Note: the PDK is modified. The flow below ran on ASAP7 with modified .lib files, in which the cells' delays, pin capacitances and power were randomly rescaled. The results are therefore not those of the original ASAP7. The other PDK files (.lef, .gds, wire RC) are unchanged.

**src/rtl/spi_custom_master.sv**
```systemverilog
// spi_custom_master: master end of a 3-wire full-duplex SPI link.
// Drives a free-running SCLK and sends back-to-back frames of KEY_LENGTH+1
// bits on MOSI: the payload LSB first, then a 0 trailer. Frames with no
// word to send are all zero. It also receives start/stop-framed words from
// the slave on MISO.
module spi_custom_master #(
  parameter int KEY_LENGTH = 32,
  parameter int CLK_DIV    = 4
) (
  input  logic                  clk,
  input  logic                  rst,
  input  logic [KEY_LENGTH-1:0] dataToSend,
  input  logic                  send,
  output logic                  tx_busy,
  output logic                  tx_done,
  output logic                  SCLK,
  output logic                  MOSI,
  input  logic                  MISO,
  output logic [KEY_LENGTH-1:0] dataReceived,
  output logic                  dataReceived_ready,
  output logic                  rx_error
);

  localparam int DIV_W = $clog2(CLK_DIV);
  localparam int BIT_W = $clog2(KEY_LENGTH + 1);
  localparam int RXC_W = $clog2(KEY_LENGTH);

  localparam logic [DIV_W-1:0] DIV_LAST = DIV_W'(CLK_DIV - 1);
  localparam logic [BIT_W-1:0] BIT_LAST = BIT_W'(KEY_LENGTH);
  localparam logic [RXC_W-1:0] RXC_LAST = RXC_W'(KEY_LENGTH - 1);

  typedef enum logic [1:0] {
    RX_IDLE,
    RX_DATA,
    RX_STOP
  } rx_state_e;

  // SCLK generation and TX framing state
  logic [DIV_W-1:0]      div_cnt_q, div_cnt_d;
  logic                  sclk_q, sclk_d;
  logic [BIT_W-1:0]      bit_cnt_q, bit_cnt_d;
  logic [KEY_LENGTH-1:0] tx_shift_q, tx_shift_d;
  logic                  data_frame_q, data_frame_d;
  logic [KEY_LENGTH-1:0] pend_q, pend_d;
  logic                  pend_valid_q, pend_valid_d;
  logic                  tx_busy_q, tx_busy_d;
  logic                  tx_done_q, tx_done_d;

  // MISO synchronizer and RX state
  logic                  miso_meta_q, miso_meta_d;
  logic                  miso_s_q, miso_s_d;
  rx_state_e             rx_state_q, rx_state_d;
  logic [RXC_W-1:0]      rx_cnt_q, rx_cnt_d;
  logic [KEY_LENGTH-1:0] rx_shift_q, rx_shift_d;
  logic [KEY_LENGTH-1:0] rx_data_q, rx_data_d;
  logic                  rx_ready_q, rx_ready_d;
  logic                  rx_error_q, rx_error_d;

  logic sclk_tick;
  logic rise;
  logic fall;

  assign sclk_tick = (div_cnt_q == DIV_LAST);
  assign rise      = sclk_tick & ~sclk_q;
  assign fall      = sclk_tick &  sclk_q;

  // Next state for the divider, the bit counter, the active frame and the
  // one-deep pending slot.
  always_comb begin
    // NOTE: every variable gets a default first so no path leaves it unassigned (no latch).
    div_cnt_d    = div_cnt_q + DIV_W'(1);
    sclk_d       = sclk_q;
    bit_cnt_d    = bit_cnt_q;
    tx_shift_d   = tx_shift_q;
    data_frame_d = data_frame_q;
    pend_d       = pend_q;
    pend_valid_d = pend_valid_q;
    tx_busy_d    = tx_busy_q;
    tx_done_d    = 1'b0;

    if (sclk_tick) begin
      div_cnt_d = '0;
      sclk_d    = ~sclk_q;
    end

    if (fall) begin
      if (bit_cnt_q == BIT_LAST) begin
        // Frame boundary. Start the pending word if there is one, else send an idle frame.
        bit_cnt_d    = '0;
        tx_shift_d   = pend_valid_q ? pend_q : '0;
        data_frame_d = pend_valid_q;
        pend_valid_d = 1'b0;
        if (data_frame_q) begin
          tx_done_d = 1'b1;
          tx_busy_d = 1'b0;
        end
      end else begin
        // Shift in zeros so that bit 0 is 0 when the trailer position comes up.
        bit_cnt_d  = bit_cnt_q + BIT_W'(1);
        tx_shift_d = tx_shift_q >> 1;
      end
    end

    // A word that arrives on a boundary edge waits here until the next boundary.
    if (send && !tx_busy_q) begin
      pend_d       = dataToSend;
      pend_valid_d = 1'b1;
      tx_busy_d    = 1'b1;
    end
  end

  // Registers for SCLK and the TX path
  always_ff @(posedge clk or posedge rst) begin
    // NOTE: datapath registers take the async reset too, so every output reads 0 straight out of reset.
    if (rst) begin
      div_cnt_q    <= '0;
      sclk_q       <= 1'b0;
      bit_cnt_q    <= '0;
      tx_shift_q   <= '0;
      data_frame_q <= 1'b0;
      pend_q       <= '0;
      pend_valid_q <= 1'b0;
      tx_busy_q    <= 1'b0;
      tx_done_q    <= 1'b0;
    end else begin
      // NOTE: non-blocking assignments, so every flop samples the pre-edge value of the others.
      div_cnt_q    <= div_cnt_d;
      sclk_q       <= sclk_d;
      bit_cnt_q    <= bit_cnt_d;
      tx_shift_q   <= tx_shift_d;
      data_frame_q <= data_frame_d;
      pend_q       <= pend_d;
      pend_valid_q <= pend_valid_d;
      tx_busy_q    <= tx_busy_d;
      tx_done_q    <= tx_done_d;
    end
  end

  // RX FSM: start bit, KEY_LENGTH data bits LSB first, stop bit. It samples only on rise events.
  always_comb begin
    miso_meta_d = MISO;
    miso_s_d    = miso_meta_q;
    rx_state_d  = rx_state_q;
    rx_cnt_d    = rx_cnt_q;
    rx_shift_d  = rx_shift_q;
    rx_data_d   = rx_data_q;
    rx_ready_d  = 1'b0;
    rx_error_d  = 1'b0;

    if (rise) begin
      case (rx_state_q)
        RX_IDLE: begin
          if (miso_s_q) begin
            rx_state_d = RX_DATA;
            rx_cnt_d   = '0;
          end
        end
        RX_DATA: begin
          // The first bit enters at the MSB. After KEY_LENGTH shifts it sits at bit 0.
          rx_shift_d = {miso_s_q, rx_shift_q[KEY_LENGTH-1:1]};
          if (rx_cnt_q == RXC_LAST) begin
            rx_state_d = RX_STOP;
          end else begin
            rx_cnt_d = rx_cnt_q + RXC_W'(1);
          end
        end
        RX_STOP: begin
          if (!miso_s_q) begin
            rx_data_d  = rx_shift_q;
            rx_ready_d = 1'b1;
          end else begin
            rx_error_d = 1'b1;
          end
          rx_state_d = RX_IDLE;
        end
        default: rx_state_d = RX_IDLE;
      endcase
    end
  end

  // Registers for the MISO synchronizer and the RX path
  always_ff @(posedge clk or posedge rst) begin
    if (rst) begin
      miso_meta_q <= 1'b0;
      miso_s_q    <= 1'b0;
      rx_state_q  <= RX_IDLE;
      rx_cnt_q    <= '0;
      rx_shift_q  <= '0;
      rx_data_q   <= '0;
      rx_ready_q  <= 1'b0;
      rx_error_q  <= 1'b0;
    end else begin
      miso_meta_q <= miso_meta_d;
      miso_s_q    <= miso_s_d;
      rx_state_q  <= rx_state_d;
      rx_cnt_q    <= rx_cnt_d;
      rx_shift_q  <= rx_shift_d;
      rx_data_q   <= rx_data_d;
      rx_ready_q  <= rx_ready_d;
      rx_error_q  <= rx_error_d;
    end
  end

  assign SCLK               = sclk_q;
  assign MOSI               = tx_shift_q[0];
  assign tx_busy            = tx_busy_q;
  assign tx_done            = tx_done_q;
  assign dataReceived       = rx_data_q;
  assign dataReceived_ready = rx_ready_q;
  assign rx_error           = rx_error_q;

endmodule

```
**config.mk**
```make
export PLATFORM = asap7
export DESIGN_NAME = spi_custom_master
export DESIGN_NICKNAME = d
export VERILOG_FILES = /design/src/rtl/spi_custom_master.sv
export SDC_FILE = /design/constraint.sdc
export NUM_CORES = 1
export LEC_CHECK = 0
export ABC_CLOCK_PERIOD_IN_PS = 220
export BC_NLDM_LIB_FILES = /design/modified/asap7sc7p5t_AO_RVT_FF_nldm_211120.lib /design/modified/asap7sc7p5t_INVBUF_RVT_FF_nldm_220122.lib /design/modified/asap7sc7p5t_OA_RVT_FF_nldm_211120.lib /design/modified/asap7sc7p5t_SIMPLE_RVT_FF_nldm_211120.lib /design/modified/asap7sc7p5t_SEQ_RVT_FF_nldm_220123.lib
export BUFFER_PORTS_ARGS = -buffer_cell BUFx4_ASAP7_75t_R
export CAP_MARGIN = 15
export CORE_MARGIN = 1.5
export CORE_UTILIZATION = 32
export CORNER = BC
export CTS_CLUSTER_DIAMETER = 5
export CTS_CLUSTER_SIZE = 25
export DETAILED_ROUTE_END_ITERATION = 10
export PLACE_DENSITY = 0.5
export REMOVE_ABC_BUFFERS = 1
export SLEW_MARGIN = 0
export SYNTH_ARGS = -nofsm -noshare
export SYNTH_HDL_FRONTEND = slang
export SYNTH_SLANG_ARGS = --single-unit
export TNS_END_PERCENT = 10
```
**constraint.sdc**
```tcl
# times in ps, capacitances in fF
create_clock -name clk -period 220 [get_ports clk]
set_input_delay 22 -clock clk [delete_from_list [all_inputs] [get_ports clk]]
set_output_delay 22 -clock clk [all_outputs]
set_load 10 [all_outputs]
```
**asap7_excerpts/config.mk**
```make
# From asap7/config.mk (excerpt)
# A value set with ?= is a default, which the design's own settings replace.
export DONT_USE_CELLS          = *x1p*_ASAP7* *xp*_ASAP7*
export DONT_USE_CELLS          += SDF* ICG*
export IO_PLACER_H             ?= M4
export IO_PLACER_V             ?= M5
export PLACE_DENSITY ?= 0.60
export MIN_ROUTING_LAYER       ?= M2
export MIN_CLK_ROUTING_LAYER   ?= M4
export MAX_ROUTING_LAYER       ?= M7
```
**asap7_excerpts/tech.lef**
```lef
# From asap7/lef/asap7_tech_1x_201209.lef (excerpt)
LAYER M2
  TYPE ROUTING ;
  DIRECTION HORIZONTAL ;
  WIDTH 0.018 ;
  PITCH 0.045 0.036 ;
END M2
LAYER M3
  TYPE ROUTING ;
  DIRECTION VERTICAL ;
  PITCH 0.036 ;
  WIDTH 0.018 ;
END M3
LAYER M4
  TYPE ROUTING ;
  DIRECTION HORIZONTAL ;
  PITCH 0.048 ;
  WIDTH 0.024 ;
END M4
LAYER M5
  TYPE ROUTING ;
  DIRECTION VERTICAL ;
  PITCH 0.048 ;
  WIDTH 0.024 ;
END M5
LAYER M6
  TYPE ROUTING ;
  DIRECTION HORIZONTAL ;
  PITCH 0.064 ;
  WIDTH 0.032 ;
END M6
LAYER M7
  TYPE ROUTING ;
  DIRECTION VERTICAL ;
  PITCH 0.064 ;
  WIDTH 0.032 ;
  TYPE ROUTING ;
  DIRECTION VERTICAL ;
END M7
# From asap7/lef/asap7sc7p5t_28_R_1x_220121a.lef (excerpt)
SITE asap7sc7p5t
  CLASS CORE ;
  SIZE 0.054 BY 0.270 ;
END asap7sc7p5t
```
**asap7_excerpts/setRC.tcl**
```tcl
# From asap7/setRC.tcl (excerpt)
# Resistance in kohm and capacitance in fF, per um of wire. Final timing uses extracted values instead.
set_layer_rc -layer M2 -resistance 4.62311E-02 -capacitance 1.84542E-01
set_layer_rc -layer M3 -resistance 3.63251E-02 -capacitance 1.53955E-01
set_layer_rc -layer M4 -resistance 2.03083E-02 -capacitance 1.89434E-01
set_layer_rc -layer M5 -resistance 1.93005E-02 -capacitance 1.71593E-01
set_layer_rc -layer M6 -resistance 1.18619E-02 -capacitance 1.76146E-01
set_layer_rc -layer M7 -resistance 1.25311E-02 -capacitance 1.47030E-01
set_wire_rc -signal -resistance 3.23151E-02 -capacitance 1.73323E-01
set_wire_rc -clock -resistance 5.13971E-02 -capacitance 1.44549E-01
```
**asap7_excerpts/modified/cells.lib**
```liberty
/* Modified .lib (not the original ASAP7 values) */
/* An excerpt, not the whole library; the values are the modified ones that the flow read. It holds,
   for a selection of cell families, the type with the most instances after synthesis of the first
   run. It also covers part of the worst setup path after synthesis of the first run. Delay tables
   are given for some arcs of that path, cut to the rows and columns near its slews and loads.
   Further tables are examples, with their first few index points only. All files have the units and
   conditions of the first. Other cells, attributes and tables are omitted. */
/* /design/modified/asap7sc7p5t_AO_RVT_FF_nldm_211120.lib (modified) */
library (asap7sc7p5t_AO_RVT_FF_nldm_211120) {
  delay_model : table_lookup;
  capacitive_load_unit (1,ff);
  leakage_power_unit : "1pW";
  time_unit : "1ps";
  voltage_unit : "1V";
  nom_voltage : 0.77;
  lu_table_template (delay_template_7x7_x1) {
    variable_1 : input_net_transition;
    variable_2 : total_output_net_capacitance;
  }
  cell (AOI21x1_ASAP7_75t_R) {
    area : 0.11664;
    leakage_power () {
      value : 100.991;
    }
    pin (Y) {
      direction : output;
      function : "(!A1 * !B) + (!A2 * !B)";
      max_capacitance : 23.04;
      timing () {
        related_pin : "A1";
        timing_sense : negative_unate;
        timing_type : combinational;
        cell_rise (delay_template_7x7_x1) {
          index_1 ("5, 10, 20");
          index_2 ("0.36, 0.72");
          values ( \
            "4.59547, 5.39336", \
            "5.31943, 6.20645", \
            "6.30993, 7.33129" \
          );
        }
      }
    }
    pin (A1) {
      direction : input;
      capacitance : 1.31418;
    }
    pin (A2) {
      direction : input;
      capacitance : 1.15516;
    }
    pin (B) {
      direction : input;
      capacitance : 1.31612;
    }
  }
}
/* /design/modified/asap7sc7p5t_INVBUF_RVT_FF_nldm_220122.lib (modified) */
library (asap7sc7p5t_INVBUF_RVT_FF_nldm_211120) {
  lu_table_template (delay_template_7x7_x1) {
    variable_1 : input_net_transition;
    variable_2 : total_output_net_capacitance;
  }
  cell (BUFx2_ASAP7_75t_R) {
    area : 0.0729;
    leakage_power () {
      value : 125.249;
    }
    pin (Y) {
      direction : output;
      function : "A";
      max_capacitance : 92.16;
      timing () {
        related_pin : "A";
        timing_sense : positive_unate;
        timing_type : combinational;
        cell_rise (delay_template_7x7_x1) {
          index_1 ("5, 10, 20");
          index_2 ("5.76, 11.52");
          values ( \
            "19.8243, 27.8171", \
            "21.4091, 29.4004", \
            "24.1982, 32.1884" \
          );
        }
      }
    }
    pin (A) {
      direction : input;
      capacitance : 0.490486;
    }
  }
  cell (INVx1_ASAP7_75t_R) {
    area : 0.04374;
    leakage_power () {
      value : 30.3331;
    }
    pin (Y) {
      direction : output;
      function : "!A";
      max_capacitance : 46.08;
      timing () {
        related_pin : "A";
        timing_sense : negative_unate;
        timing_type : combinational;
        cell_rise (delay_template_7x7_x1) {
          index_1 ("5, 10");
          index_2 ("0.72, 1.44, 2.88");
          values ( \
            "4.01549, 5.54232, 8.53211", \
            "5.15819, 6.84248, 9.8188" \
          );
        }
      }
    }
    pin (A) {
      direction : input;
      capacitance : 0.622182;
    }
  }
}
/* /design/modified/asap7sc7p5t_OA_RVT_FF_nldm_211120.lib (modified) */
library (asap7sc7p5t_OA_RVT_FF_nldm_211120) {
  lu_table_template (delay_template_7x7_x1) {
    variable_1 : input_net_transition;
    variable_2 : total_output_net_capacitance;
  }
  power_lut_template (power_template_7x7_x1) {
    variable_1 : input_transition_time;
    variable_2 : total_output_net_capacitance;
  }
  cell (OA21x2_ASAP7_75t_R) {
    area : 0.10206;
    leakage_power () {
      value : 107.738;
    }
    pin (Y) {
      direction : output;
      function : "(A1 * B) + (A2 * B)";
      max_capacitance : 92.16;
      timing () {
        related_pin : "A2";
        timing_sense : positive_unate;
        timing_type : combinational;
        cell_rise (delay_template_7x7_x1) {
          index_1 ("20, 40");
          index_2 ("1.44, 2.88, 5.76");
          values ( \
            "13.7163, 15.5144, 18.6157", \
            "16.3645, 18.2094, 21.3594" \
          );
        }
      }
      internal_power () {
        related_pin : "B";
        when : "(!A1 * A2)";
        rise_power (power_template_7x7_x1) {
          index_1 ("5, 10, 20");
          index_2 ("1.44, 2.88, 5.76");
          values ( \
            "0.274164, 0.286852, 0.30099", \
            "0.266714, 0.27856, 0.29345", \
            "0.260709, 0.269185, 0.274407" \
          );
        }
      }
    }
    pin (A1) {
      direction : input;
      capacitance : 0.77913;
    }
    pin (A2) {
      direction : input;
      capacitance : 0.817097;
    }
    pin (B) {
      direction : input;
      capacitance : 0.801764;
    }
  }
}
/* /design/modified/asap7sc7p5t_SIMPLE_RVT_FF_nldm_211120.lib (modified) */
library (asap7sc7p5t_SIMPLE_RVT_FF_nldm_250407) {
  lu_table_template (delay_template_7x7) {
    variable_1 : input_net_transition;
    variable_2 : total_output_net_capacitance;
  }
  power_lut_template (power_template_7x7) {
    variable_1 : input_transition_time;
    variable_2 : total_output_net_capacitance;
  }
  cell (AND3x1_ASAP7_75t_R) {
    area : 0.08748;
    cell_leakage_power : 130.254;
    leakage_power () {
      value : 130.254;
    }
    pin (Y) {
      direction : output;
      function : "(A * B * C)";
      max_capacitance : 46.08;
    }
    pin (A) {
      direction : input;
      capacitance : 0.627189;
    }
    pin (B) {
      direction : input;
      capacitance : 0.587949;
    }
    pin (C) {
      direction : input;
      capacitance : 0.6196;
    }
  }
  cell (AND5x1_ASAP7_75t_R) {
    area : 0.11664;
    pin (Y) {
      direction : output;
      function : "(A * B * C * D * E)";
      max_capacitance : 368.64;
      timing () {
        related_pin : "E";
        timing_sense : positive_unate;
        timing_type : combinational;
        cell_rise (delay_template_7x7) {
          index_1 ("10, 20, 40");
          index_2 ("5.76, 11.52");
          values ( \
            "40.8244, 55.6222", \
            "41.7656, 56.5627", \
            "43.1604, 58.0079" \
          );
        }
      }
    }
    pin (A) {
      direction : input;
      capacitance : 0.54315;
    }
    pin (B) {
      direction : input;
      capacitance : 0.500197;
    }
    pin (C) {
      direction : input;
      capacitance : 0.498841;
    }
    pin (D) {
      direction : input;
      capacitance : 0.498532;
    }
    pin (E) {
      direction : input;
      capacitance : 0.537989;
    }
  }
  cell (NAND2x1_ASAP7_75t_R) {
    area : 0.08748;
    cell_leakage_power : 86.8971;
    leakage_power () {
      value : 86.8971;
    }
    pin (Y) {
      direction : output;
      function : "(!A) + (!B)";
      max_capacitance : 46.08;
      timing () {
        related_pin : "A";
        timing_sense : negative_unate;
        timing_type : combinational;
        cell_rise (delay_template_7x7) {
          index_1 ("5, 10");
          index_2 ("0.72, 1.44");
          values ( \
            "6.9019, 8.68391", \
            "8.36064, 10.1533" \
          );
        }
      }
      internal_power () {
        related_pin : "B";
        rise_power (power_template_7x7) {
          index_1 ("5, 10");
          index_2 ("0.72, 1.44, 2.88");
          values ( \
            "0.473955, 0.518186, 0.558657", \
            "0.432275, 0.47065, 0.515286" \
          );
        }
      }
    }
    pin (A) {
      direction : input;
      capacitance : 1.00345;
    }
    pin (B) {
      direction : input;
      capacitance : 1.00491;
    }
  }
  cell (NOR2x1_ASAP7_75t_R) {
    area : 0.08748;
    cell_leakage_power : 89.4522;
    leakage_power () {
      value : 89.4522;
    }
    pin (Y) {
      direction : output;
      function : "(!A * !B)";
      max_capacitance : 46.08;
      timing () {
        related_pin : "A";
        timing_sense : negative_unate;
        timing_type : combinational;
        cell_rise (delay_template_7x7) {
          index_1 ("20, 40, 80");
          index_2 ("1.44, 2.88, 5.76");
          values ( \
            "9.02797, 12.1587, 17.7705", \
            "11.0354, 14.781, 21.1702", \
            "13.6308, 18.3929, 26.1708" \
          );
        }
      }
    }
    pin (A) {
      direction : input;
      capacitance : 0.947813;
    }
    pin (B) {
      direction : input;
      capacitance : 0.960645;
    }
  }
  cell (OR3x1_ASAP7_75t_R) {
    area : 0.08748;
    cell_leakage_power : 69.1664;
    leakage_power () {
      value : 69.1664;
    }
    pin (Y) {
      direction : output;
      function : "(A) + (B) + (C)";
      max_capacitance : 46.08;
      timing () {
        related_pin : "A";
        timing_sense : positive_unate;
        timing_type : combinational;
        cell_rise (delay_template_7x7) {
          index_1 ("5, 10, 20");
          index_2 ("0.72, 1.44, 2.88");
          values ( \
            "7.18958, 8.68759, 11.4954", \
            "8.20238, 9.70229, 12.5155", \
            "9.58579, 11.1073, 13.959" \
          );
        }
      }
    }
    pin (A) {
      direction : input;
      capacitance : 0.653695;
    }
    pin (B) {
      direction : input;
      capacitance : 0.613187;
    }
    pin (C) {
      direction : input;
      capacitance : 0.646268;
    }
  }
  cell (TIEHIx1_ASAP7_75t_R) {
    area : 0.04374;
    cell_leakage_power : 0.916737;
    leakage_power () {
      value : 0.916737;
    }
    pin (H) {
      direction : output;
      function : "1";
    }
  }
  cell (XOR2x2_ASAP7_75t_R) {
    area : 0.16038;
    cell_leakage_power : 181.378;
    leakage_power () {
      value : 181.378;
    }
    pin (Y) {
      direction : output;
      function : "(A * !B) + (!A * B)";
      max_capacitance : 92.16;
      timing () {
        related_pin : "A";
        timing_sense : non_unate;
        timing_type : combinational;
        cell_rise (delay_template_7x7) {
          index_1 ("5, 10");
          index_2 ("1.44, 2.88, 5.76");
          values ( \
            "26.9915, 30.0124, 35.1547", \
            "28.7061, 31.7317, 36.873" \
          );
        }
      }
    }
    pin (A) {
      direction : input;
      capacitance : 1.12528;
    }
    pin (B) {
      direction : input;
      capacitance : 1.22237;
    }
  }
}
/* /design/modified/asap7sc7p5t_SEQ_RVT_FF_nldm_220123.lib (modified) */
library (asap7sc7p5t_SEQ_RVT_FF_nldm_220123) {
  lu_table_template (delay_template_7x7) {
    variable_1 : input_net_transition;
    variable_2 : total_output_net_capacitance;
  }
  power_lut_template (passive_power_template_7x1) {
    variable_1 : input_transition_time;
  }
  cell (DFFASRHQNx1_ASAP7_75t_R) {
    area : 0.37908;
    leakage_power () {
      value : 251.686;
    }
    pin (QN) {
      direction : output;
      function : "IQN";
      max_capacitance : 46.08;
      timing () {
        related_pin : "CLK";
        timing_sense : non_unate;
        timing_type : rising_edge;
        cell_fall (delay_template_7x7) {
          index_1 ("5, 10, 20");
          index_2 ("1.44, 2.88, 5.76");
          values ( \
            "42.4627, 49.0944, 59.2094", \
            "44.0768, 50.7092, 60.8211", \
            "47.0126, 53.6541, 63.7665" \
          );
        }
      }
    }
    pin (CLK) {
      direction : input;
      capacitance : 0.442774;
      internal_power () {
        when : "(!D * !RESETN * !SETN * !QN)";
        rise_power (passive_power_template_7x1) {
          index_1 ("5, 10, 20");
          values ( \
            "0.42816, 0.421965, 0.415964" \
          );
        }
      }
    }
    pin (D) {
      direction : input;
      capacitance : 0.548618;
    }
    pin (RESETN) {
      direction : input;
      capacitance : 0.70656;
    }
    pin (SETN) {
      direction : input;
      capacitance : 1.02472;
    }
    ff (IQN,IQNN) {
      clear : "!SETN";
      clocked_on : "CLK";
      next_state : "!D";
      preset : "!RESETN";
    }
  }
}
```
Results with the modified .lib:
Word level (Yosys, flattened, before mapping)
Cells that the tools add are included.
{"block": "classes", "n_mux": 26, "n_addsub": 3, "n_reduce_logical": 14, "eq_ne": 8, "bitwise": 4}
{"op": "32-bit two-way mux", "n": 2}
{"op": "1-bit two-way mux", "n": 16}
{"op": "5-bit two-way mux", "n": 2}
{"op": "5-bit case mux with 2 select lines", "n": 1}
{"op": "3-bit AND reduction", "n": 3}
{"op": "2-bit nonzero test", "n": 4}
{"op": "6-bit by 1-bit adder with 6-bit output (second input constant)", "n": 1}
{"op": "6-bit equality test (second input constant)", "n": 1}
{"op": "2-bit two-way mux", "n": 3}
{"op": "6-bit two-way mux", "n": 1}
{"op": "2-bit inequality test (second input constant)", "n": 3}
{"op": "2-bit AND reduction", "n": 3}
{"op": "5-bit by 1-bit adder with 5-bit output (second input constant)", "n": 1}
{"op": "5-bit equality test (second input constant)", "n": 1}
{"op": "2-bit equality test (second input constant)", "n": 2}
{"op": "2-bit case mux with 2 select lines", "n": 1}
{"op": "4-bit AND reduction", "n": 1}
{"op": "2-bit by 1-bit adder with 2-bit output (second input constant)", "n": 1}
{"op": "1-bit AND", "n": 2}
{"op": "2-bit by 1-bit equality test with 1-bit output (second input constant)", "n": 1}
{"op": "2-bit logical NOT", "n": 1}
{"op": "1-bit inverter", "n": 2}
{"op": "1-bit logical AND", "n": 1}
{"op": "1-bit logical NOT", "n": 1}
{"block": "totals", "output_inout_bits": 38, "word_cells": 72, "register_bits": 152, "input_bits": 36}

Depth between registers and ports, before layout
Gate-level depths: netlist of the first run.
{"block": "logic_depth", "ltp_word": 4, "mapped_depth": 6, "mapped_depth_nobuf": 4}

Least setup slack after synthesis of the first run
No wires, ideal clock.
{"block": "synth_path", "path_kind": "register to register", "startpoint": "reg div_cnt_q[0]", "endpoint": "reg rx_data_q[10], in the netlist dataReceived[10]", "path_buffers": 2, "arrival_ps": 161.3, "path_stages_with_launch": 6, "synth_period_minus_slack_ps": 176.5, "required_ps": 204.7, "setup_slack_ps": 43.5, "setup_time_ps": 15.3, "cell_sequence": "DFFASRHQNx1 -> NOR2x1 -> AND5x1 -> BUFx3 -> BUFx2 -> OA21x2"}
{"block": "synth_via", "elab_chain_len": 3}
{"item": "start: declaration", "line": "39", "text": "logic [DIV_W-1:0] div_cnt_q, div_cnt_d;"}
{"item": "start signal: assignment", "line": "127", "text": "div_cnt_q <= div_cnt_d;"}
{"item": "2-bit equality test", "line": "63", "text": "assign sclk_tick = (div_cnt_q == DIV_LAST);"}
{"item": "1-bit AND", "line": "64", "text": "assign rise = sclk_tick & ~sclk_q;"}
{"item": "3-bit AND reduction (no line)"}
{"item": "end signal: assignment", "line": "198", "text": "rx_data_q <= rx_data_d;"}
{"item": "end: declaration", "line": "55", "text": "logic [KEY_LENGTH-1:0] rx_data_q, rx_data_d;"}
Every way passes these cells.
A chain may end at the register's enable or synchronous reset.

Final worst setup path of the first run
{"block": "layout_path", "startpoint": "reg sclk_q, in the netlist SCLK", "endpoint": "out SCLK"}
{"item": "start: declaration", "line": "40", "text": "logic sclk_q, sclk_d;"}
{"item": "start signal: assignment", "line": "128", "text": "sclk_q <= sclk_d;"}
{"item": "end: declaration", "line": "16", "text": "output logic SCLK,"}
No word-level cell between the ends.

Use of the excerpt's cells after synthesis of the first run
{"cell_type": "DFFASRHQNx1", "n": 152, "area_um2": 57.620}
{"cell_type": "NAND2x1", "n": 104, "area_um2": 9.098}
{"cell_type": "INVx1", "n": 82, "area_um2": 3.587}
{"cell_type": "OA21x2", "n": 66, "area_um2": 6.736}
{"cell_type": "AND3x1", "n": 36, "area_um2": 3.149}
{"cell_type": "NOR2x1", "n": 35, "area_um2": 3.062}
{"cell_type": "AOI21x1", "n": 32, "area_um2": 3.732}
{"cell_type": "BUFx2", "n": 25, "area_um2": 1.822}
{"cell_type": "OR3x1", "n": 5, "area_um2": 0.437}
{"cell_type": "XOR2x2", "n": 3, "area_um2": 0.481}
{"cell_type": "AND5x1", "n": 1, "area_um2": 0.117}
{"cell_type": "TIEHIx1", "n": 1, "area_um2": 0.044}
{"cell_type": "types not in the excerpt (14)", "n": 111, "area_um2": 14.872}
{"cell_type": "all cells", "n": 653, "area_um2": 104.757}

Worst setup path after synthesis of the first run, arc by arc
No wires, ideal clock.
{"block": "synth_launch", "path_kind": "register to register", "launch_clk_at_ps": 0.0}
{"cell_type": "DFFASRHQNx1", "arc": "CLK->QN", "edges": "rise->fall", "input_transition_ps": 0.0, "fanout": 6, "output_load_fF": 4.36, "arc_delay_ps": 52.7, "out_arrival_ps": 52.7}
{"cell_type": "NOR2x1", "arc": "A->Y", "edges": "fall->rise", "input_transition_ps": 35.5, "fanout": 6, "output_load_fF": 3.98, "arc_delay_ps": 16.6, "out_arrival_ps": 69.3}
{"cell_type": "AND5x1", "arc": "E->Y", "edges": "rise->rise", "input_transition_ps": 23.5, "fanout": 2, "output_load_fF": 1.08, "arc_delay_ps": 30.0, "out_arrival_ps": 99.2}
{"cell_type": "BUFx3", "arc": "A->Y", "edges": "rise->rise", "input_transition_ps": 13.5, "fanout": 10, "output_load_fF": 7.77, "arc_delay_ps": 21.1, "out_arrival_ps": 120.3}
{"cell_type": "BUFx2", "arc": "A->Y", "edges": "rise->rise", "input_transition_ps": 19.2, "fanout": 10, "output_load_fF": 8.17, "arc_delay_ps": 27.3, "out_arrival_ps": 147.6}
{"cell_type": "OA21x2", "arc": "A2->Y", "edges": "rise->rise", "input_transition_ps": 28.0, "fanout": 1, "output_load_fF": 0.55, "arc_delay_ps": 13.6, "out_arrival_ps": 161.3}
{"block": "synth_path_end", "arrival_ps": 161.3, "required_ps": 204.7, "setup_slack_ps": 43.5}

Results with the modified .lib:
==> qor.yml, run 1 <==
status:
  status: "finished, final reports clean"
clocking:
  cts_made_buffers: 17
  root_buffer: "BUFx4"
  cts_tree: "built"
  cts_hold_buffers: 108
  cts-resized-gates: 0
  path_clk_slew_ps: 13
  cts.sinks: 152
  clockBufferDepth: 2
  h-tree-depth: 4
  clock_latency_ps: 62
  cts_setup_buffers: 0
power:
  ir_drop_uv: 5080
  p_leak_nw: 94.4
  p_per_area_nw_per_um2: 18100
  design_power_total_mw: 2.48
sta:
  finalHoldViolCount: 0
  max_freq_mhz: 5210
  worst_clock_skew_ps: 4.63
  fin_crit_ps: 192
  finalMaxSlewViolations: 0
  period_share_pct: 87.3
  slew_headroom_pct: 65.8
  finalSetupViolations: 0
  rsz0062_at_grt: "no"
  setup_tns_ps: 0
  tightest_slew_ps: 109
drt:
  m4_length_um: 117
  vias_per_cell: 5.90
  ant_nets: 0
  vias: 6692
  dr.pass1.iters: 3
  top_layer: "M5"
  m3_wirelength_um: 932
  wl_per_cell_um: 1.70
  drt-total-wl_um: 1930
  drtIter0Drc: 148
  drcViolationCount: 0
  wl_m2_um: 820
synth:
  syn_inst: 653
  ys_top_cells_by_area: "DFFASRHQNx1 (55%), NAND2x1 (8.7%), OA31x2 (6.5%)"
  yosysSeqAreaShare_pct: 55.0
  yosysMostFrequentCell: "DFFASRHQNx1"
  ys_warn_count: 1
  synth_cell_types: 26
  synth_common_cells: "DFFASRHQNx1 (152), NAND2x1 (104), INVx1 (82)"
  synthArstFlopShare_pct: 100
  synthFlopType: "DFFASRHQNx1"
  synth_area_um2: 105
  yosysTopAreaCellShare_pct: 55.0
  ys_seq_elements: 152
  synth.avg_cell_area_um2: 0.160
  synth_top_area_cell: "DFFASRHQNx1"
global_routing:
  grt_max_degree: 46
  grt_overflow_total: 0
  grt_pass1_wl_um: 3210
  first_global_vias: 6461
  grt_usage_pct: 5.48
min_path:
  hp-class: "primary input to async pin"
layout:
  seq_area_um2: 57.6
  syn2layout_area_growth_pct: 30.6
  layout-drive-gt1-share_pct: 38.3
  postLayoutCoreUtil_pct: 42.6
  diodes: 0
  nFillCells: 1656
  multi_input_area_um2: 40.3
  final_nets: 1025
floorplanning:
  num_rows: 66
  fp.dieArea_um2: 445
  io_pins: 74
  start_util_pct: 32.6
  die_y_um: 21.1
  core_area_um2: 321
  die_w_um: 21.1
setup_path:
  path_class: "flip-flop to primary output"
  cp_max_fo: 8
  required_ps: 198
  startpoint_type: "flip-flop"
  critPathArrivalTime_ps: 170
  endpoint_kind: "primary output"
placed_design:
  gp_congestion: 0.534
  port_buffers: 73
  hpwl_um: 1290
run:
  maxCapViolCount: 0
[area by class of cell]
class                           count  area share [%]
Sequential cell                   152            42.1
Tap cell                          132            2.81
Timing Repair Buffer              207            13.5
Clock buffer                       25            4.29
Multi-Input combinational cell    377            29.5
Inverter                           82            2.63
Tie cell                          152            4.86
Clock inverter                      7           0.341
[cell usage in the layout (no fill, tap or decap), drive strengths merged, types with 3 or more instances in the layout]
cell | netlist | routed
DFFASRHQN | 152 | 152
AOI21 | 32 | 32
OR4 | 4 | 4
OA31 | 31 | 31
AND2 | 35 | 35
OA21 | 66 | 66
OR3 | 5 | 5
OAI21 | 7 | 7
TIEHI | 1 | 152
AND3 | 36 | 36
OAI22 | 3 | 3
BUF | 41 | 232
XOR2 | 3 | 3
NOR2 | 35 | 35
NAND2 | 104 | 104
INV | 82 | 89
OA211 | 4 | 4
AND4 | 4 | 4
[path summary, 6_finish.rpt]
check | startpoint | to | slack, ps | cells after the start
max | SCLK$_DFFE_PP0P_ | SCLK | 28 | 2
max reg2reg | div_cnt_q[1]$_DFF_PP0_ | dataReceived[0]$_DFFE_PP0P_ | 31 | 5
min in group clk | dataToSend[28] | pend_q[28]$_DFFE_PP0P_ | 10 | 5
max in group asynchronous | rst | pend_q[25]$_DFFE_PP0P_ | 149 | 6
min reg2reg | miso_meta_q$_DFF_PP0_ | miso_s_q$_DFF_PP0_ | 29 | 1
min | rst | dataReceived[27]$_DFFE_PP0P_ | 5 | 5
[state kept, by name, indices dropped and copies added (netlist names)]
| signal | count |
|---|---|
| miso_s_q | 1 |
| dataReceived_ready | 1 |
| tx_done | 1 |
| miso_meta_q | 1 |
| tx_busy | 1 |
| tx_shift_q | 32 |
| rx_cnt_q | 5 |
| rx_error | 1 |
| SCLK | 1 |
| bit_cnt_q | 6 |
| rx_shift_q | 32 |
| pend_valid_q | 1 |
| dataReceived | 32 |
| data_frame_q | 1 |
| div_cnt_q | 2 |
| pend_q | 32 |
| rx_state_q | 2 |
[logic make-up after synthesis]
group / count (synthesis) / synth area share [%]
simple gates: 227 / 19.2
xor+xnor: 4 / 0.612
other cells: 1 / 0.0418
compound gates: 146 / 18.4
flops: 152 / 55.0
buf+inv: 123 / 6.72
[metrics by stage]
stage | setup slack (ps) | cell area, um2 | cells | hold slack [ps]
6_report | 27.9 | 137 | 1134 | 4.96
4_1_cts | 23.8 | 137 | 1134 | 1.24
2_1_floorplan | -65.5 | 108 | 763 | 11.5
3_3_place_gp | 37.5 | 123 | 994 | 28.8
3_5_place_dp | 35.8 | 123 | 994 | 28.4
5_1_grt | 18.3 | 137 | 1134 | 3.40
[report_power, final]
group | internal (mW) | switching, mW
combinational | 0.149 | 0.0998
sequential | 1.02 | 0.0598
clock | 0.767 | 0.379
[worst max-delay path: stages, from the launching register on]
cell and delay (ps):
DFFASRHQNx1 64, INVx1 14, BUFx4 28
[routing by layer]
metal,vias up,global-route usage (%)
M1,2618,-
M2,3821,12.4
M3,201,10.6
M4,52,2.16
M5,0,1.73
M6,0,0
M7,-,0
Note: power is estimated with default switching activity, not from simulation.
==> inputs of run 2 (changes only) <==
--- a/config.mk
+++ b/config.mk
@@ -15,7 +15,8 @@
 export CTS_CLUSTER_DIAMETER = 5
 export CTS_CLUSTER_SIZE = 25
 export DETAILED_ROUTE_END_ITERATION = 10
-export PLACE_DENSITY = 0.5
+export GPL_ROUTABILITY_DRIVEN = 0
+export PLACE_DENSITY = 0.49
 export REMOVE_ABC_BUFFERS = 1
 export SLEW_MARGIN = 0
 export SYNTH_ARGS = -nofsm -noshare
Results with the modified .lib:
==> run 2 against run 1 <==
  * Power fell by 0.36%
  * First-iteration DRC count fell by 16%
  * Worst hold slack improved by 1.5 ps
  * Global-route usage rose by 0.16 points
  * Final cell count rose by 0.97%
  * Setup slack got worse by 4.2 ps
==> qor.yml, run 2 (synthesis gave the netlist of run 1 again) <==
status:
  status: "finished, final reports clean"
layout:
  layout_common_cells: "DFFASRHQNx1 (152), TIEHIx1 (152), BUFx2 (106)"
  seq_area_um2: 57.6
  diodes: 0
  nFillCells: 1614
  multi_input_area_um2: 40.3
  finalNonFillerCells: 1145
  syn2layout_area_growth_pct: 32.0
  layout-drive-gt1-share_pct: 39.0
  stdcell_area_um2: 138
  final_nets: 1036
drt:
  drtIter0Drc: 125
  dr.pass1.iters: 2
  ant_nets: 0
  wl_per_cell_um: 1.73
  m4_length_um: 93
  vias: 6793
  top_layer: "M5"
  wl_m2_um: 849
  drt-total-wl_um: 1980
  m3_wirelength_um: 981
  vias_per_cell: 5.93
  drcViolationCount: 0
floorplanning:
  num_rows: 66
  core_area_um2: 321
  start_util_pct: 32.6
  fp.dieArea_um2: 445
  die_y_um: 21.1
  io_pins: 74
  die_w_um: 21.1
placed_design:
  port_buffers: 73
  place_area_um2: 124
  dp_slack_ps: 27.7
  placed_cells: 1007
  hpwl_um: 1340
global_routing:
  first_global_vias: 6564
  grt_max_degree: 41
  grt_pass1_wl_um: 3290
  grt_overflow_total: 0
  grt_usage_pct: 5.64
clocking:
  cts_tree: "built"
  clock_latency_ps: 63
  cts.sinks: 152
  root_buffer: "BUFx4"
  h-tree-depth: 4
  cts_made_buffers: 17
  path_clk_slew_ps: 14
  clockBufferDepth: 2
  cts-resized-gates: 0
sta:
  tightest_slew_ps: 106
  fin_crit_ps: 196
  hold_slack_ps: 6.46
  worst_clock_skew_ps: 4.77
  finalHoldViolCount: 0
  rsz0062_at_grt: "no"
  period_share_pct: 89.2
  setup_tns_ps: 0
  fin_ws_ps: 23.7
  finalSetupViolations: 0
  finalMaxSlewViolations: 0
  max_freq_mhz: 5090
  slew_headroom_pct: 66.8
run:
  maxCapViolCount: 0
setup_path:
  cpPeakStageDelay_ps: 52
  required_ps: 267
  rr_startpoint: "bit_cnt_q[1]$_DFFE_PP0P_"
  endpoint_kind: "flip-flop"
  cp_max_fo: 14
  r2r_slack_ps: 24
  cp_top_family: "simple AND/OR/NAND/NOR gates"
  critPathArrivalTime_ps: 243
  r2r_cells: 5
  startpoint_type: "flip-flop"
  path_class: "flip-flop to flip-flop"
  reg2reg_to: "tx_shift_q[4]$_DFFE_PP0P_"
  crit_path_cell_trace: "AND4x1, AND3x2, BUFx6f, AND3x1, OA31x2"
  critPathBufInv: 1
  worst_path_max_delay_cell: "DFFASRHQNx1"
power:
  p_leak_nw: 95.9
  power.internal_mw: 1.88
  p_sw_uw: 582
  p_clk_share_pct: 46.0
  p_sw_share_pct: 23.6
  ir_drop_uv: 7560
  combPwrFrac_pct: 10.3
  seq_power_share_pct: 43.7
  p_per_area_nw_per_um2: 17800
min_path:
  hp-class: "primary input to async pin"
[run 2: changes by cell type in the layout (fill, tap and decap cells not counted), moves of 2 or more]
cell / previous run / this run
BUFx2: 109 / 106
BUFx3: 12 / 24
BUFx4f: 2 / 0
CKINVDCx5p33: 0 / 2
INVx2: 6 / 2
INVx3: 1 / 4
INVx5: 1 / 3
[run 2: worst max path at each step]
stage                        startpoint                          end  cells past startpoint
2_1_floorplan    div_cnt_q[0]$_DFF_PP0_  dataReceived[0]$_DFFE_PP0P_                      3
3_3_place_gp   bit_cnt_q[1]$_DFFE_PP0P_    tx_shift_q[6]$_DFFE_PP0P_                      5
3_5_place_dp   bit_cnt_q[1]$_DFFE_PP0P_   tx_shift_q[27]$_DFFE_PP0P_                      5
4_1_cts        bit_cnt_q[1]$_DFFE_PP0P_   tx_shift_q[27]$_DFFE_PP0P_                      5
5_1_grt        bit_cnt_q[1]$_DFFE_PP0P_    tx_shift_q[4]$_DFFE_PP0P_                      5
6_report       bit_cnt_q[1]$_DFFE_PP0P_    tx_shift_q[4]$_DFFE_PP0P_                      5
[run 2: metal layers]
| layer | GRT usage [%] | vias up |
|---|---|---|
| M1 | - | 2640 |
| M2 | 13.1 | 3895 |
| M3 | 10.8 | 195 |
| M4 | 1.92 | 63 |
| M5 | 1.85 | 0 |
| M6 | 0 | 0 |
| M7 | 0 | - |
[run 2: power by group through the flow]
stage / Sequential, mW / Combinational, mW / Clock, mW
final: 1.08 / 0.253 / 1.13
after global routing: 1.08 / 0.269 / 1.19
after CTS: 1.08 / 0.254 / 1.16
after detailed placement: 1.10 / 0.200 / 0
after global placement: 1.10 / 0.200 / 0
after floorplan: 1.10 / 0.153 / 0
[run 2: layout make-up]
cell class                 instances  area share (%)
inverter                          82            2.60
clock inverter                    11            1.19
multi-input combinational        377            29.2
clock buffer                      21            3.70
tie                              152            4.81
tap                              132            2.78
timing repair buffer             218            14.1
sequential                       152            41.7
[run 2: per-stage QoR]
step | utilization [%] | power, mW
2_1_floorplan | - | 1.25
3_3_place_gp | 38.5 | 1.30
3_5_place_dp | 38.5 | 1.30
4_1_cts | 43.0 | 2.49
5_1_grt | 43.0 | 2.54
6_report | 43.0 | 2.47
[run 2: timing repair]
item,CTS,global route
endpoints found under the hold margin,67,0
endpoints found under the setup margin,0,0
setup buffers,0,0
hold buffers,106,0
[run 2: worst reg2reg max path: stages (launching register included)]
cell and delay, ps:
DFFASRHQNx1 52, AND4x1 28, AND3x2 36, BUFx6f 30
AND3x1 23, OA31x2 14
==> inputs of run 3 (changes only) <==
--- a/config.mk
+++ b/config.mk
@@ -5,6 +5,7 @@
 export SDC_FILE = /design/constraint.sdc
 export NUM_CORES = 1
 export LEC_CHECK = 0
+export ABC_AREA = 1
 export ABC_CLOCK_PERIOD_IN_PS = 220
 export BC_NLDM_LIB_FILES = /design/modified/asap7sc7p5t_AO_RVT_FF_nldm_211120.lib /design/modified/asap7sc7p5t_INVBUF_RVT_FF_nldm_220122.lib /design/modified/asap7sc7p5t_OA_RVT_FF_nldm_211120.lib /design/modified/asap7sc7p5t_SIMPLE_RVT_FF_nldm_211120.lib /design/modified/asap7sc7p5t_SEQ_RVT_FF_nldm_220123.lib
 export BUFFER_PORTS_ARGS = -buffer_cell BUFx4_ASAP7_75t_R
Results with the modified .lib:
==> run 3 against run 2 <==
  * Power shrank 17%
  * Setup slack gained 14 ps
  * Critical path depth rose by 1
  * Synthesized cell count stayed put
  * First-iteration DRC count fell by 26%
  * Die area is 0.66% lower
  * Highest routed layer unchanged
==> qor.yml, run 3 <==
status:
  status: "finished, final reports clean"
clocking:
  clock_latency_ps: 61
  h-tree-depth: 4
  cts_setup_buffers: 0
  cts-resized-gates: 0
  cts_made_buffers: 17
  cts_hold_buffers: 103
  path_clk_slew_ps: 13
  clockBufferDepth: 2
  cts.sinks: 152
  root_buffer: "BUFx4"
  cts_tree: "built"
drt:
  ant_nets: 0
  drt-total-wl_um: 1920
  drcViolationCount: 0
  m3_wirelength_um: 935
  drtIter0Drc: 93
  m4_length_um: 92
  vias_per_cell: 5.90
  dr.pass1.iters: 3
  vias: 6663
  wl_per_cell_um: 1.70
  wl_m2_um: 834
synth:
  ys_top_cells_by_area: "DFFASRHQNx1 (55%), NOR2x1 (13%), AO21x1 (7.8%)"
  synth_area_um2: 104
  ys_seq_elements: 152
  yosysSeqAreaShare_pct: 55.4
  syn_inst: 653
  synth_cell_types: 27
  ys_warn_count: 1
  yosysTopAreaCellShare_pct: 55.4
  synth_top_area_cell: "DFFASRHQNx1"
  synthFlopType: "DFFASRHQNx1"
  synthArstFlopShare_pct: 100
  synth.avg_cell_area_um2: 0.159
  synth_common_cells: "DFFASRHQNx1 (152), NOR2x1 (152), AO21x1 (93)"
sta:
  setup_tns_ps: 0
  fin_ws_ps: 37.9
  finalHoldViolCount: 0
  max_freq_mhz: 5490
  period_share_pct: 82.8
  hold_slack_ps: 7.75
  fin_crit_ps: 182
  tightest_slew_ps: 115
  worst_clock_skew_ps: 4.04
  rsz0062_at_grt: "no"
  slew_headroom_pct: 64.2
  finalMaxSlewViolations: 0
  finalSetupViolations: 0
setup_path:
  critPathArrivalTime_ps: 228
  crit_path_cell_trace: "NOR2x2, NAND2x2, INVx3, NAND2x2, BUFx6f, AO21x1"
  path_common_cell: "NAND2x2"
  worst_path_max_delay_cell: "DFFASRHQNx1"
  critPathBufInv: 2
  startpoint_type: "flip-flop"
  cp_top_family: "simple AND/OR/NAND/NOR gates"
  endpoint_kind: "flip-flop"
  cpPeakStageDelay_ps: 53
  path_class: "flip-flop to flip-flop"
  required_ps: 265
  cp_max_fo: 16
floorplanning:
  fp.dieArea_um2: 442
  io_pins: 74
  start_util_pct: 32.4
  num_rows: 66
  die_w_um: 21.0
  die_y_um: 21.0
  core_area_um2: 320
global_routing:
  grt_pass1_wl_um: 3190
  grt_util_m3_pct: 11.0
  grt_overflow_total: 0
  grt_usage_pct: 5.58
  grt.m4_usage_pct: 1.75
  grt_max_degree: 37
  use_m2_pct: 13.1
  top_usage_layer: "M2"
  first_global_vias: 6313
placed_design:
  dp_slack_ps: 40.7
  port_buffers: 73
  placed_cells: 993
  hpwl_um: 1280
  place_area_um2: 121
power:
  p_sw_uw: 553
  p_sw_share_pct: 26.9
  p_clk_share_pct: 44.2
  seq_power_share_pct: 44.7
  p_per_area_nw_per_um2: 15500
  combPwrFrac_pct: 11.0
  ir_drop_uv: 4660
  p_leak_nw: 92.4
  design_power_total_mw: 2.06
  power.internal_mw: 1.50
min_path:
  hp-class: "primary input to flip-flop"
run:
  maxCapViolCount: 0
layout:
  nFillCells: 1688
  layout-drive-gt1-share_pct: 26.2
  diodes: 0
  layout_common_cells: "DFFASRHQNx1 (152), TIEHIx1 (152), NOR2x1 (152)"
  final_nets: 1020
  postLayoutCoreUtil_pct: 41.5
  stdcell_area_um2: 133
  syn2layout_area_growth_pct: 27.9
  finalNonFillerCells: 1129
==> run 3: layout make-up <==
| cell class | count | area, um2 | share of cell area (%) |
|---|---|---|---|
| Clock buffer | 20 | 3.67 | 2.76 |
| Clock inverter | 12 | 1.11 | 0.834 |
| Inverter | 65 | 2.93 | 2.20 |
| Multi-Input combinational cell | 398 | 39.5 | 29.7 |
| Sequential cell | 152 | 57.6 | 43.3 |
| Tap cell | 132 | 3.85 | 2.90 |
| Tie cell | 152 | 6.65 | 5.00 |
| Timing Repair Buffer | 198 | 17.6 | 13.2 |
==> run 3: power by group through the flow <==
stage               Combinational (mW)  Sequential [mW]  Clock [mW]
floorplan                        0.160            0.942           0
global placement                 0.201            0.941           0
detailed placement               0.201            0.940           0
CTS                              0.228            0.920       0.929
global route                     0.241            0.920       0.958
finish                           0.227            0.920       0.909
==> run 3: tightest hold or removal path, delay by kind of cell <==
family	cells	cell delay [ps]
buffers and inverters	1	16
AO/OA/AOI/OAI	1	14
AND/OR/NAND/NOR	1	26
==> run 3: cells by family after synthesis <==
family | after synthesis | share of synthesized area (%)
compound gates | 212 | 21.0
xor+xnor | 3 | 0.463
buf+inv | 102 | 6.51
flops | 152 | 55.4
other cells | 1 | 0.0421
simple gates | 183 | 16.6
==> run 3: worst paths after layout <==
kind	startpoint	end	slack (ps)	cells past startpoint
hold / removal	send	pend_valid_q$_DFFE_PP0P_	8	3
min in group asynchronous	rst	SCLK$_DFFE_PP0P_	13	5
hold reg to reg	miso_meta_q$_DFF_PP0_	miso_s_q$_DFF_PP0_	31	1
max in group asynchronous	rst	pend_q[17]$_DFFE_PP0P_	139	6
setup reg to reg	div_cnt_q[0]$_DFF_PP0_	dataReceived[18]$_DFFE_PP0P_	38	6
setup / recovery	div_cnt_q[0]$_DFF_PP0_	dataReceived[18]$_DFFE_PP0P_	38	6
==> run 3: layer usage <==
| layer | share of wire (%) | vias to the layer above |
|---|---|---|
| M5 | 2.8 | 0 |
| M4 | 4.8 | 58 |
| M3 | 49 | 180 |
| M7 | 0 | - |
| M1 | - | 2602 |
| M6 | 0 | 0 |
| M2 | 44 | 3823 |
